**src/rtl/dmem_access_ctrl.sv**
```systemverilog
// MEM-stage data-memory sequencer: 2-cycle store / 3-cycle load minimum, Stall held while the access is open.
// Backpressure: each cycle without mem_gnt (REQ) or mem_rvalid (WAIT) adds one Stall cycle; no timeout.
module dmem_access_ctrl #(
  parameter int addrWidth = 15
) (
  input  logic                 clk,
  input  logic                 rst_n,
  input  logic [31:0]          inst,
  input  logic [31:0]          alu_out,
  input  logic [31:0]          rs2_rdata,
  input  logic                 kill,
  output logic                 Stall,
  output logic                 mem_req,
  input  logic                 mem_gnt,
  output logic                 mem_we,
  output logic [addrWidth-1:0] mem_addr,
  output logic [3:0]           mem_wstrb,
  output logic [31:0]          mem_wdata,
  input  logic                 mem_rvalid,
  input  logic [31:0]          mem_rdata,
  output logic [31:0]          load_data,
  output logic                 load_valid,
  output logic                 misalign
);

  localparam logic [6:0] OPC_LOAD  = 7'b0000011;
  localparam logic [6:0] OPC_STORE = 7'b0100011;

  typedef enum logic [1:0] {IDLE, REQ, WAIT, DONE} state_t;

  state_t      state;
  logic [2:0]  size_q;
  logic [1:0]  off_q;
  logic [2:0]  funct3;
  logic        is_load;
  logic        is_store;
  logic        mem_op;
  logic        misaligned;
  logic        start;
  logic [3:0]  wstrb_nxt;
  logic [31:0] wdata_nxt;
  logic [31:0] rdata_shift;
  logic [31:0] load_fmt;
  logic        unused_bits;

  assign funct3   = inst[14:12];
  assign is_load  = (inst[6:0] == OPC_LOAD) &&
                    (funct3 inside {3'b000, 3'b001, 3'b010, 3'b100, 3'b101});
  assign is_store = (inst[6:0] == OPC_STORE) &&
                    (funct3 inside {3'b000, 3'b001, 3'b010});
  assign mem_op   = is_load | is_store;

  assign misaligned = ((funct3[1:0] == 2'b01) && alu_out[0]) ||
                      ((funct3 == 3'b010) && (alu_out[1:0] != 2'b00));

  // Gated by rst_n so Stall drops the moment reset is applied, whatever sits in MEM.
  assign start = rst_n && (state == IDLE) && mem_op && !kill && !misaligned;
  assign Stall = start || (state == REQ) || (state == WAIT);

  assign unused_bits = ^{inst[31:15], inst[11:7], alu_out[31:addrWidth]};

  always_comb begin
    wstrb_nxt = 4'b0000;
    wdata_nxt = rs2_rdata;
    case (funct3[1:0])
      2'b00: begin
        wdata_nxt = {4{rs2_rdata[7:0]}};
        if (is_store) wstrb_nxt = 4'b0001 << alu_out[1:0];
      end
      2'b01: begin
        wdata_nxt = {2{rs2_rdata[15:0]}};
        if (is_store) wstrb_nxt = 4'b0011 << alu_out[1:0];
      end
      default: begin
        if (is_store) wstrb_nxt = 4'b1111;
      end
    endcase
  end

  assign rdata_shift = mem_rdata >> {off_q, 3'b000};

  always_comb begin
    load_fmt = rdata_shift;
    case (size_q)
      3'b000:  load_fmt = {{24{rdata_shift[7]}}, rdata_shift[7:0]};
      3'b001:  load_fmt = {{16{rdata_shift[15]}}, rdata_shift[15:0]};
      3'b100:  load_fmt = {24'h0, rdata_shift[7:0]};
      3'b101:  load_fmt = {16'h0, rdata_shift[15:0]};
      default: load_fmt = rdata_shift;
    endcase
  end

  always_ff @(posedge clk or negedge rst_n) begin
    if (!rst_n) begin
      state      <= IDLE;
      mem_req    <= 1'b0;
      mem_we     <= 1'b0;
      mem_addr   <= '0;
      mem_wstrb  <= 4'b0000;
      mem_wdata  <= 32'h0;
      size_q     <= 3'b000;
      off_q      <= 2'b00;
      load_data  <= 32'h0;
      load_valid <= 1'b0;
      misalign   <= 1'b0;
    end else begin
      load_valid <= 1'b0;
      misalign   <= 1'b0;
      case (state)
        IDLE: begin
          if (start) begin
            state     <= REQ;
            mem_req   <= 1'b1;
            mem_we    <= is_store;
            mem_addr  <= {alu_out[addrWidth-1:2], 2'b00};
            mem_wstrb <= wstrb_nxt;
            mem_wdata <= wdata_nxt;
            size_q    <= funct3;
            off_q     <= alu_out[1:0];
          end else if (mem_op && !kill && misaligned) begin
            misalign <= 1'b1;
          end
        end
        REQ: begin
          if (mem_gnt) begin
            mem_req <= 1'b0;
            state   <= mem_we ? DONE : WAIT;
          end
        end
        WAIT: begin
          if (mem_rvalid) begin
            load_data  <= load_fmt;
            load_valid <= 1'b1;
            state      <= DONE;
          end
        end
        DONE:    state <= IDLE;
        default: state <= IDLE;
      endcase
    end
  end

endmodule

```
**config.mk**
```make
export PLATFORM = ihp-sg13g2
export DESIGN_NAME = dmem_access_ctrl
export DESIGN_NICKNAME = d
export VERILOG_FILES = /design/src/rtl/dmem_access_ctrl.sv
export SDC_FILE = /design/constraint.sdc
export NUM_CORES = 1
export LEC_CHECK = 0
export ABC_AREA = 1
export ABC_CLOCK_PERIOD_IN_PS = 1300
export BUFFER_PORTS_ARGS = -buffer_cell sg13g2_buf_2
export CORE_MARGIN = 20
export CORE_UTILIZATION = 50
export DETAILED_ROUTE_END_ITERATION = 10
export PLACE_DENSITY = 0.84
export SLEW_MARGIN = 20
export SYNTH_ARGS = -nofsm -noshare
export SYNTH_HDL_FRONTEND = slang
export SYNTH_SLANG_ARGS = --single-unit
export TNS_END_PERCENT = 10
```
**constraint.sdc**
```tcl
create_clock -name clk -period 1.3 [get_ports clk]
set_clock_uncertainty 0.1 [all_clocks]
set_input_delay 0.195 -clock clk [delete_from_list [all_inputs] [get_ports clk]]
set_output_delay 0.195 -clock clk [all_outputs]
set_load 0.02 [all_outputs]
```
==> flow_metrics.py, run 1 <==
metrics = {
    "power": {
        "p_total_mw": 8.44,
        "total_leakage_power_nw": 410,
        "cellPowerDensity_nw_per_um2": 710,
        "ir_drop_v": 0.0125,
    },
    "global_routing": {
        "grt_remaining_overflow": 0,
        "metal2_usage_pct": 27.2,
        "grt_pass1_wl_um": 34700,
        "grt.busiest_layer": "Metal2",
        "grt_pass1_vias": 5072,
        "track_usage_pct": 10.4,
        "antenna_found_initial": 0,
        "grt_max_degree": 17,
        "grt_use_metal3_pct": 15.5,
        "metal4_usage_pct": 0.186,
    },
    "timing": {
        "period_needed_ps": 1330,
        "final_hold_viol_count": 0,
        "clock.fmax_mhz": 749,
        "final.period_utilization_pct": 103,
        "rsz0062_at_grt": "yes",
        "slew_violations": 0,
        "post-route-worst-setup-slack_ps": -35.0,
        "finalSetupViolCount": 1,
        "slew-limit-headroom_pct": 90.8,
        "drv_fanout": 1,
        "tightest_slew_ps": 230,
        "setup_tns_ps": -35.0,
        "timing.hold.ws_ps": 14.0,
    },
    "route": {
        "via_count": 5215,
        "drtIter0Drc": 408,
        "wire_per_inst_um": 26.0,
        "drt_wl_total_um": 23300,
        "ant_nets": 0,
        "drcViolationCount": 0,
        "viasPerCell": 5.81,
        "drtPass1Iterations": 4,
    },
    "clocking": {
        "cts_inserted_buffers": 17,
        "clk_latency_ps": 330,
        "clockBufferDepth": 2,
        "cts_root_buf": "buf_4",
        "cts_tree": "done",
        "cts.clk_slew.worst_paths_ps": 40,
        "cts_num_sinks": 92,
        "htreeDepth": 4,
    },
    "floorplan": {
        "num_rows": 34,
        "die_x_um": 172,
        "nWellTaps": 0,
        "die-area_um2": 29700,
        "top_level_ports": 221,
        "die_h_um": 172,
        "start_util_pct": 51.7,
        "core_um2": 17000,
    },
    "final_layout": {
        "multi_input_area_um2": 3370,
        "drive_gt1_share_pct": 28.5,
        "fill_cells": 775,
        "area_growth_pct": 35.5,
        "fin_area_um2": 11900,
        "nets": 1028,
        "antenna_cells": 0,
        "regArea_um2": 4510,
    },
    "synth": {
        "yosysMostFrequentCell": "nand2_1",
        "synth_comb_area_leader": "compound AO/OA/AOI/OAI gates",
        "synth_seq_cells": 92,
        "synthTopCellsByCount": "109 x nand2_1, 96 x o21ai_1, 92 x dfrbpq_1",
        "synthSimpleGateAreaFrac_pct": 18.4,
        "postSynthAreaPerCell_um2": 14.8,
        "netlist_instances": 592,
        "synth_top_cell_area_share_pct": 51.4,
        "synthMuxAreaShare_pct": 0,
        "ys_seq_area_share_pct": 51.4,
        "synthXorXnorAreaFrac_pct": 0.165,
        "yosysTopAreaCell": "dfrbpq_1",
        "yosysUniqueCellTypes": 26,
        "synth_compound_area_share_pct": 19.8,
        "syn-cell-area_um2": 8770,
        "netlist_top_cells_area": "dfrbpq_1 51%, o21ai_1 9.9%, nand2_1 9.0%",
        "synth-main-ff-cell": "dfrbpq_1",
        "ys.warnings.count": 1,
    },
    "critical_path": {
        "required_ps": 1000,
        "reg2reg_slack_ps": 60,
        "r2r_cells": 8,
        "r2r-start": "state[1]",
        "arrival_ps": 1040,
        "rr_endpoint": "mem_wdata[14]",
        "crit_start": "state[1]",
        "critPathKind": "register to primary output",
        "crit_end": "Stall",
        "cp-end-kind": "primary output",
        "timing.critical_path.fanout_max": 2,
        "start_kind": "register",
    },
    "min_path": {
        "hp-class": "input port to register",
    },
    "run_status": {
        "violations": "max-fanout violations, negative setup slack",
        "status": "finished, violations left",
    },
    "place": {
        "pre_cts_ws_ps": -90.3,
        "dp_hpwl_um": 18400,
        "io_buffers": 179,
        "globalplace.congestion": 0.601,
        "dpl-instance-area_um2": 10800,
    },
    "run": {
        "cap_violations": 0,
    },
}
==> cells in the final DEF (no fill, tap or decap), drive strengths merged <==
cell	synthesis	final
tielo	1	2
dfrbpq	92	92
a22oi	7	7
o21ai	96	96
a221oi	8	8
nor2b	7	7
buf	38	302
xnor2	1	1
dlygate4sd3	0	36
nor3	8	8
nor2	64	64
inv	75	79
nand2b	6	6
nand3	10	10
and3	1	1
a21oi	68	68
nand2	110	110
==> area by class of cell <==
class / instances / area share [%]
Tie cell: 2 / 0.122
Sequential cell: 92 / 37.9
Multi-Input combinational cell: 386 / 28.4
Clock buffer: 17 / 3.30
Timing Repair Buffer: 321 / 26.7
Inverter: 75 / 3.45
Clock inverter: 4 / 0.183
==> through the flow <==
stage               instances  utilization (%)
floorplan                 593                -
global placement          837             63.6
detailed placement        837             63.6
CTS                       898             69.8
global route              897             70.1
finish                    897             70.1
==> metal layers <==
metal | routed length, um | up-vias | part of all wire, %
Metal2 | 12200 | 2392 | 52
Metal4 | 1190 | 0 | 5.1
Metal5 | 0 | - | 0
Metal1 | - | 2602 | -
Metal3 | 9970 | 221 | 43
==> worst min path at each step <==
| stage | startpoint | to | slack (ps) | cells after the start |
|---|---|---|---|---|
| final | rs2_rdata[8] | mem_wdata[8] | 10 | 3 |
| after global routing | rs2_rdata[8] | mem_wdata[8] | 7 | 3 |
| after CTS | rs2_rdata[9] | mem_wdata[9] | 1 | 3 |
| after detailed placement | mem_wdata[9] | mem_wdata[9] | 180 | 2 |
| after global placement | load_data[4] | load_data[4] | 180 | 2 |
| after floorplan | off_q[1] | off_q[1] | 180 | 2 |
==> worst max-delay path: stages (launching register included) <==
cell and delay [ps]:
dfrbpq_1 180, buf_2 80, nor3_2 110, nand3_1 120, buf_2 110, nand2_2 40
buf_8 80
==> where the power goes <==
group / internal [mW] / switching [mW]
registers: 4.58 / 0.208
logic: 0.856 / 1.15
clock network: 0.937 / 0.710
==> cells by family (layout without fill, tap and decap cells) <==
logic type	count (synthesis)	in the layout
compound gates	179	179
buf+inv	113	417
xor+xnor	1	1
simple gates	206	206
other cells	1	2
flops	92	92
==> flip-flops by register name, indices dropped and copies added, names as in the netlist <==
signal	count
mem_wstrb	4
mem_addr	13
load_valid	1
mem_wdata	32
size_q	3
load_data	32
off_q	2
state	2
misalign	1
mem_we	1
mem_req	1
==> timing repair <==
item	in CTS	in global routing
hold buffers	35	1
pin swaps	2	5
setup buffers	5	1
endpoints found under the setup margin	1	62
gates resized for setup	5	11
endpoints found under the hold margin	36	1
(Power assumes the default switching activity.)
==> run 2: changes to the inputs <==
ABC_CLOCK_PERIOD_IN_PS = 1500   (was 1300)
clock period = 1.5 ns   (was 1.3 ns; I/O delays follow)
==> run 2 against run 1 <==
Register-to-register slack improved by 70 ps. Critical endpoint unchanged. Non-clock buffer count decreased by 38. Design area fell by 4.0%. Clock power is 14% lower. Die area stayed put. Global-route usage down 0.50 points. Via count decreased by 5.8%. Hold slack got worse by 1.6 ps. Largest cell class unchanged. The flow finishes with violations (max-fanout violations). Clock-buffer cell count is the same. Critical path depth decreased by 1.
==> flow_metrics.py, run 2 (synthesis gave the netlist of run 1 again) <==
metrics = {
    "critical_path": {
        "cp-end-kind": "primary output",
        "timing.critical_path.fanout_max": 6,
        "required_ps": 1170,
        "reg2reg_slack_ps": 130,
        "critPathSlowestCell": "dfrbpq_2",
        "critPathKind": "register to primary output",
        "cpPeakStageDelay_ps": 200,
        "start_kind": "register",
        "r2r-start": "off_q[1]",
        "arrival_ps": 1060,
        "crit_chain": "nor3_2 > nand3_1 > buf_2 > nand2_1 > buf_2",
        "rr_endpoint": "load_data[11]",
        "path_depth": 5,
        "path_common_cell": "buf_2",
        "crit_buf_inv": 2,
        "cp_top_family": "simple AND/OR/NAND/NOR gates",
        "crit_start": "state[0]",
        "crit_end": "Stall",
        "r2r_cells": 8,
    },
    "run_status": {
        "status": "finished, violations left",
        "violations": "max-fanout violations",
    },
    "route": {
        "ant_nets": 0,
        "drcViolationCount": 0,
        "via_count": 4913,
        "drt_wl_total_um": 21700,
        "wire_per_inst_um": 25.3,
        "viasPerCell": 5.72,
        "drtIter0Drc": 270,
        "drtPass1Iterations": 5,
    },
    "floorplan": {
        "num_rows": 34,
        "start_util_pct": 51.7,
        "core_um2": 17000,
        "die_x_um": 172,
        "die-area_um2": 29700,
        "die_h_um": 172,
        "top_level_ports": 221,
        "nWellTaps": 0,
    },
    "place": {
        "io_buffers": 179,
        "dp_cells": 805,
        "dp_hpwl_um": 17300,
        "globalplace.congestion": 0.596,
    },
    "power": {
        "ir_drop_v": 0.00905,
        "total_leakage_power_nw": 430,
        "cellPowerDensity_nw_per_um2": 633,
        "p_total_mw": 7.22,
    },
    "clocking": {
        "cts_num_sinks": 92,
        "cts_inserted_buffers": 17,
        "cts.clk_slew.worst_paths_ps": 40,
        "cts_tree": "done",
        "clk_latency_ps": 340,
        "htreeDepth": 4,
        "cts_root_buf": "buf_4",
        "clockBufferDepth": 2,
    },
    "timing": {
        "setup_tns_ps": 0,
        "clock.fmax_mhz": 721,
        "final_hold_viol_count": 0,
        "slew-limit-headroom_pct": 90.8,
        "rsz0062_at_grt": "no",
        "finalSetupViolCount": 0,
        "slew_violations": 0,
        "period_needed_ps": 1390,
        "final.period_utilization_pct": 92.4,
        "tightest_slew_ps": 231,
        "drv_fanout": 1,
    },
    "global_routing": {
        "grt_remaining_overflow": 0,
        "track_usage_pct": 9.89,
        "grt_pass1_vias": 4942,
        "metal4_usage_pct": 0.170,
        "grt_pass1_wl_um": 32900,
        "grt_max_degree": 17,
        "grt.busiest_layer": "Metal2",
        "antenna_found_initial": 0,
        "grt_use_metal3_pct": 15.3,
        "metal2_usage_pct": 25.3,
    },
    "final_layout": {
        "fill_cells": 824,
        "fin_cells": 859,
        "drive_gt1_share_pct": 27.7,
        "area_growth_pct": 30.0,
        "reg.largest.list": "load_data x32, mem_wdata x32, mem_addr x13",
        "final_util_pct": 67.2,
        "nets": 990,
        "antenna_cells": 0,
        "layout_commonest_cell": "buf_2",
        "regArea_um2": 4510,
        "multi_input_area_um2": 3370,
        "mostFrequentLayoutCells": "187 x buf_2, 109 x nand2_1, 96 x o21ai_1, 90 x dfrbpq_1, 78 x inv_1",
    },
    "run": {
        "cap_violations": 0,
    },
    "min_path": {
        "hp-class": "input port to register",
    },
}
## run 2: cell types whose count changed in the layout (fill, tap and decap cells not counted), sizes merged
cell,delta
buf,-28
dlygate4sd3,-10
## run 2: worst min path at each step
stage	start	end	slack [ps]	cells past startpoint
CTS	rs2_rdata[11]	mem_wdata[11]	0.003	3
global route	rs2_rdata[16]	mem_wdata[16]	2	3
floorplan	off_q[1]	off_q[1]	180	2
global placement	load_data[4]	load_data[4]	180	2
finish	rs2_rdata[16]	mem_wdata[16]	10	3
detailed placement	load_data[2]	load_data[2]	180	2
## run 2: layout make-up
class	instances	area share [%]
Clock buffer	17	3.44
Inverter	75	3.59
Timing Repair Buffer	283	23.6
Sequential cell	92	39.5
Clock inverter	4	0.191
Tie cell	2	0.127
Multi-Input combinational cell	386	29.5
## run 2: per-layer routing
layer	vias up	routed length, um
Metal2	2200	11300
Metal1	2524	-
Metal4	2	1040
Metal3	187	9430
Metal5	-	9
## run 2: through the flow
| step | cell area [um^2] | setup WS [ps] | hold WS, ps |
|---|---|---|---|
| CTS | 11300 | 14.8 | 0.00294 |
| finish | 11400 | 114 | 12.4 |
| global route | 11400 | 14.3 | 1.58 |
| floorplan | 8780 | 222 | 177 |
| detailed placement | 10500 | -58.4 | 181 |
| global placement | 10500 | 37.4 | 177 |
## run 2: worst reg2reg max path: cells and delay by family, from the launching register on
| family | cells | stage delay, ps |
|---|---|---|
| buf+inv | 4 | 590 |
| compound gates | 3 | 270 |
| simple gates | 1 | 70 |
| flops | 1 | 190 |
## run 2: timing repair
item / in CTS / in global routing
endpoints found under the hold margin: 23 / 2
setup buffers: 1 / 6
hold buffers: 24 / 2
pin swaps: 1 / 2
resized for setup: 2 / 3
endpoints found under the setup margin: 1 / 2
## run 2: power breakdown
| group | switching [mW] | internal [mW] |
|---|---|---|
| logic | 0.955 | 0.673 |
| clock network | 0.609 | 0.812 |
| registers | 0.197 | 3.98 |
==> run 3: changes to the inputs <==
RECOVER_POWER = 100   (was default)
==> run 3 against run 2 <==
The run still ends with max-fanout violations unresolved. Worst setup slack worse by 10 ps. Total power barely moved. First-iteration DRC count is 3.7% lower. Final cell count is the same. Critical endpoint unchanged.
==> flow_metrics.py, run 3 (synthesis gave the netlist of run 1 again) <==
metrics = {
    "timing": {
        "clock.fmax_mhz": 716,
        "post-route-worst-setup-slack_ps": 104,
        "finalSetupViolCount": 0,
        "timing.hold.ws_ps": 12.0,
        "slew_violations": 0,
        "rsz0062_at_grt": "no",
        "period_needed_ps": 1400,
        "final.period_utilization_pct": 93.1,
        "drv_fanout": 1,
        "tightest_slew_ps": 231,
        "setup_tns_ps": 0,
        "slew-limit-headroom_pct": 90.8,
        "final_hold_viol_count": 0,
    },
    "route": {
        "drt_wl_total_um": 21700,
        "drcViolationCount": 0,
        "via_count": 4913,
        "viasPerCell": 5.72,
        "ant_nets": 0,
        "drtIter0Drc": 260,
        "drtPass1Iterations": 4,
        "wire_per_inst_um": 25.3,
    },
    "power": {
        "total_leakage_power_nw": 430,
        "cellPowerDensity_nw_per_um2": 633,
        "ir_drop_v": 0.00905,
    },
    "final_layout": {
        "nets": 990,
        "layout_commonest_cell": "buf_2",
        "fin_area_um2": 11400,
        "area_growth_pct": 30.0,
        "drive_gt1_share_pct": 27.5,
        "fill_cells": 824,
        "mostFrequentLayoutCells": "186 x buf_2, 109 x nand2_1, 96 x o21ai_1, 91 x dfrbpq_1, 78 x inv_1",
        "multi_input_area_um2": 3370,
        "regArea_um2": 4510,
        "reg.largest.list": "load_data x32, mem_wdata x32, mem_addr x13",
        "fin_cells": 859,
        "antenna_cells": 0,
    },
    "critical_path": {
        "cp-end-kind": "primary output",
        "cp_top_family": "simple AND/OR/NAND/NOR gates",
        "path_common_cell": "buf_2",
        "start_kind": "register",
        "timing.critical_path.fanout_max": 6,
        "crit_buf_inv": 2,
        "crit_chain": "nor3_2 > nand3_1 > buf_2 > nand2_1 > buf_2",
        "cpPeakStageDelay_ps": 200,
        "arrival_ps": 1070,
        "required_ps": 1170,
        "critPathSlowestCell": "dfrbpq_1",
        "reg2reg_slack_ps": 130,
        "critPathKind": "register to primary output",
    },
    "global_routing": {
        "track_usage_pct": 9.89,
        "antenna_found_initial": 0,
        "grt_remaining_overflow": 0,
        "grt_pass1_vias": 4942,
        "grt_max_degree": 17,
        "grt_pass1_wl_um": 32900,
    },
    "place": {
        "dpl-instance-area_um2": 10500,
        "pre_cts_ws_ps": -58.4,
        "globalplace.congestion": 0.596,
        "dp_hpwl_um": 17300,
        "dp_cells": 805,
        "io_buffers": 179,
    },
    "clocking": {
        "cts_root_buf": "buf_4",
        "clk_latency_ps": 340,
        "cts.clk_slew.worst_paths_ps": 40,
        "htreeDepth": 4,
        "cts_tree": "done",
        "cts_inserted_buffers": 17,
        "cts_num_sinks": 92,
        "clockBufferDepth": 2,
    },
    "floorplan": {
        "start_util_pct": 51.7,
        "die_x_um": 172,
        "die-area_um2": 29700,
        "core_um2": 17000,
        "nWellTaps": 0,
        "num_rows": 34,
        "die_h_um": 172,
        "top_level_ports": 221,
    },
    "run": {
        "cap_violations": 0,
    },
    "min_path": {
        "hp-class": "input port to register",
    },
    "run_status": {
        "status": "finished, violations left",
        "violations": "max-fanout violations",
    },
}
[run 3: metal layers]
layer   vias up  wire length, um  GRT usage [%]
Metal1     2526                -              -
Metal2     2187            11200           25.3
Metal3      198             9410           15.3
Metal4        2             1110          0.170
Metal5        -                9              0
[run 3: report_power, final]
| part | switching [mW] | internal, mW | total [mW] |
|---|---|---|---|
| logic | 0.953 | 0.673 | 1.63 |
| registers | 0.196 | 3.97 | 4.17 |
| clock network | 0.608 | 0.812 | 1.42 |
[run 3: per-stage QoR]
step,power (mW),util [%]
after floorplan,5.05,-
after global placement,5.71,61.9
after detailed placement,5.77,61.9
after CTS,7.23,66.8
after global routing,7.52,67.2
final,7.22,67.2
[run 3: final cells by class]
class	instances	area share (%)
clock inverters	4	0.191
flip-flops and latches	92	39.5
repair buffers	283	23.6
inverters	75	3.60
multi-input cells	386	29.5
tie cells	2	0.127
clock buffers	17	3.44
[run 3: worst paths after layout]
check,from,endpoint,depth (start not counted)
setup / recovery,state[0],Stall,5
hold / removal,rs2_rdata[16],mem_wdata[16],3
setup reg to reg,off_q[1],load_data[11],8
hold reg to reg,mem_addr[7],mem_addr[7],2
max in group asynchronous,rst_n,load_data[31],4
min in group asynchronous,rst_n,mem_wdata[17],2
[run 3: worst register-to-register path, stage by stage (launching register included)]
cell and delay (ps):
dfrbpq_1 190, inv_1 110, buf_1 160, buf_1 170, buf_2 150, nand2_1 70
o21ai_1 60, a21oi_1 110, a22oi_1 100
[run 3: what timing repair did]
item	4_1_cts	5_1_grt
hold buffers	24	2
pin swaps	1	2
setup buffers	1	6
cloned	0	0
resized for setup	2	3
endpoints found under the setup margin	1	2
endpoints found under the hold margin	23	2
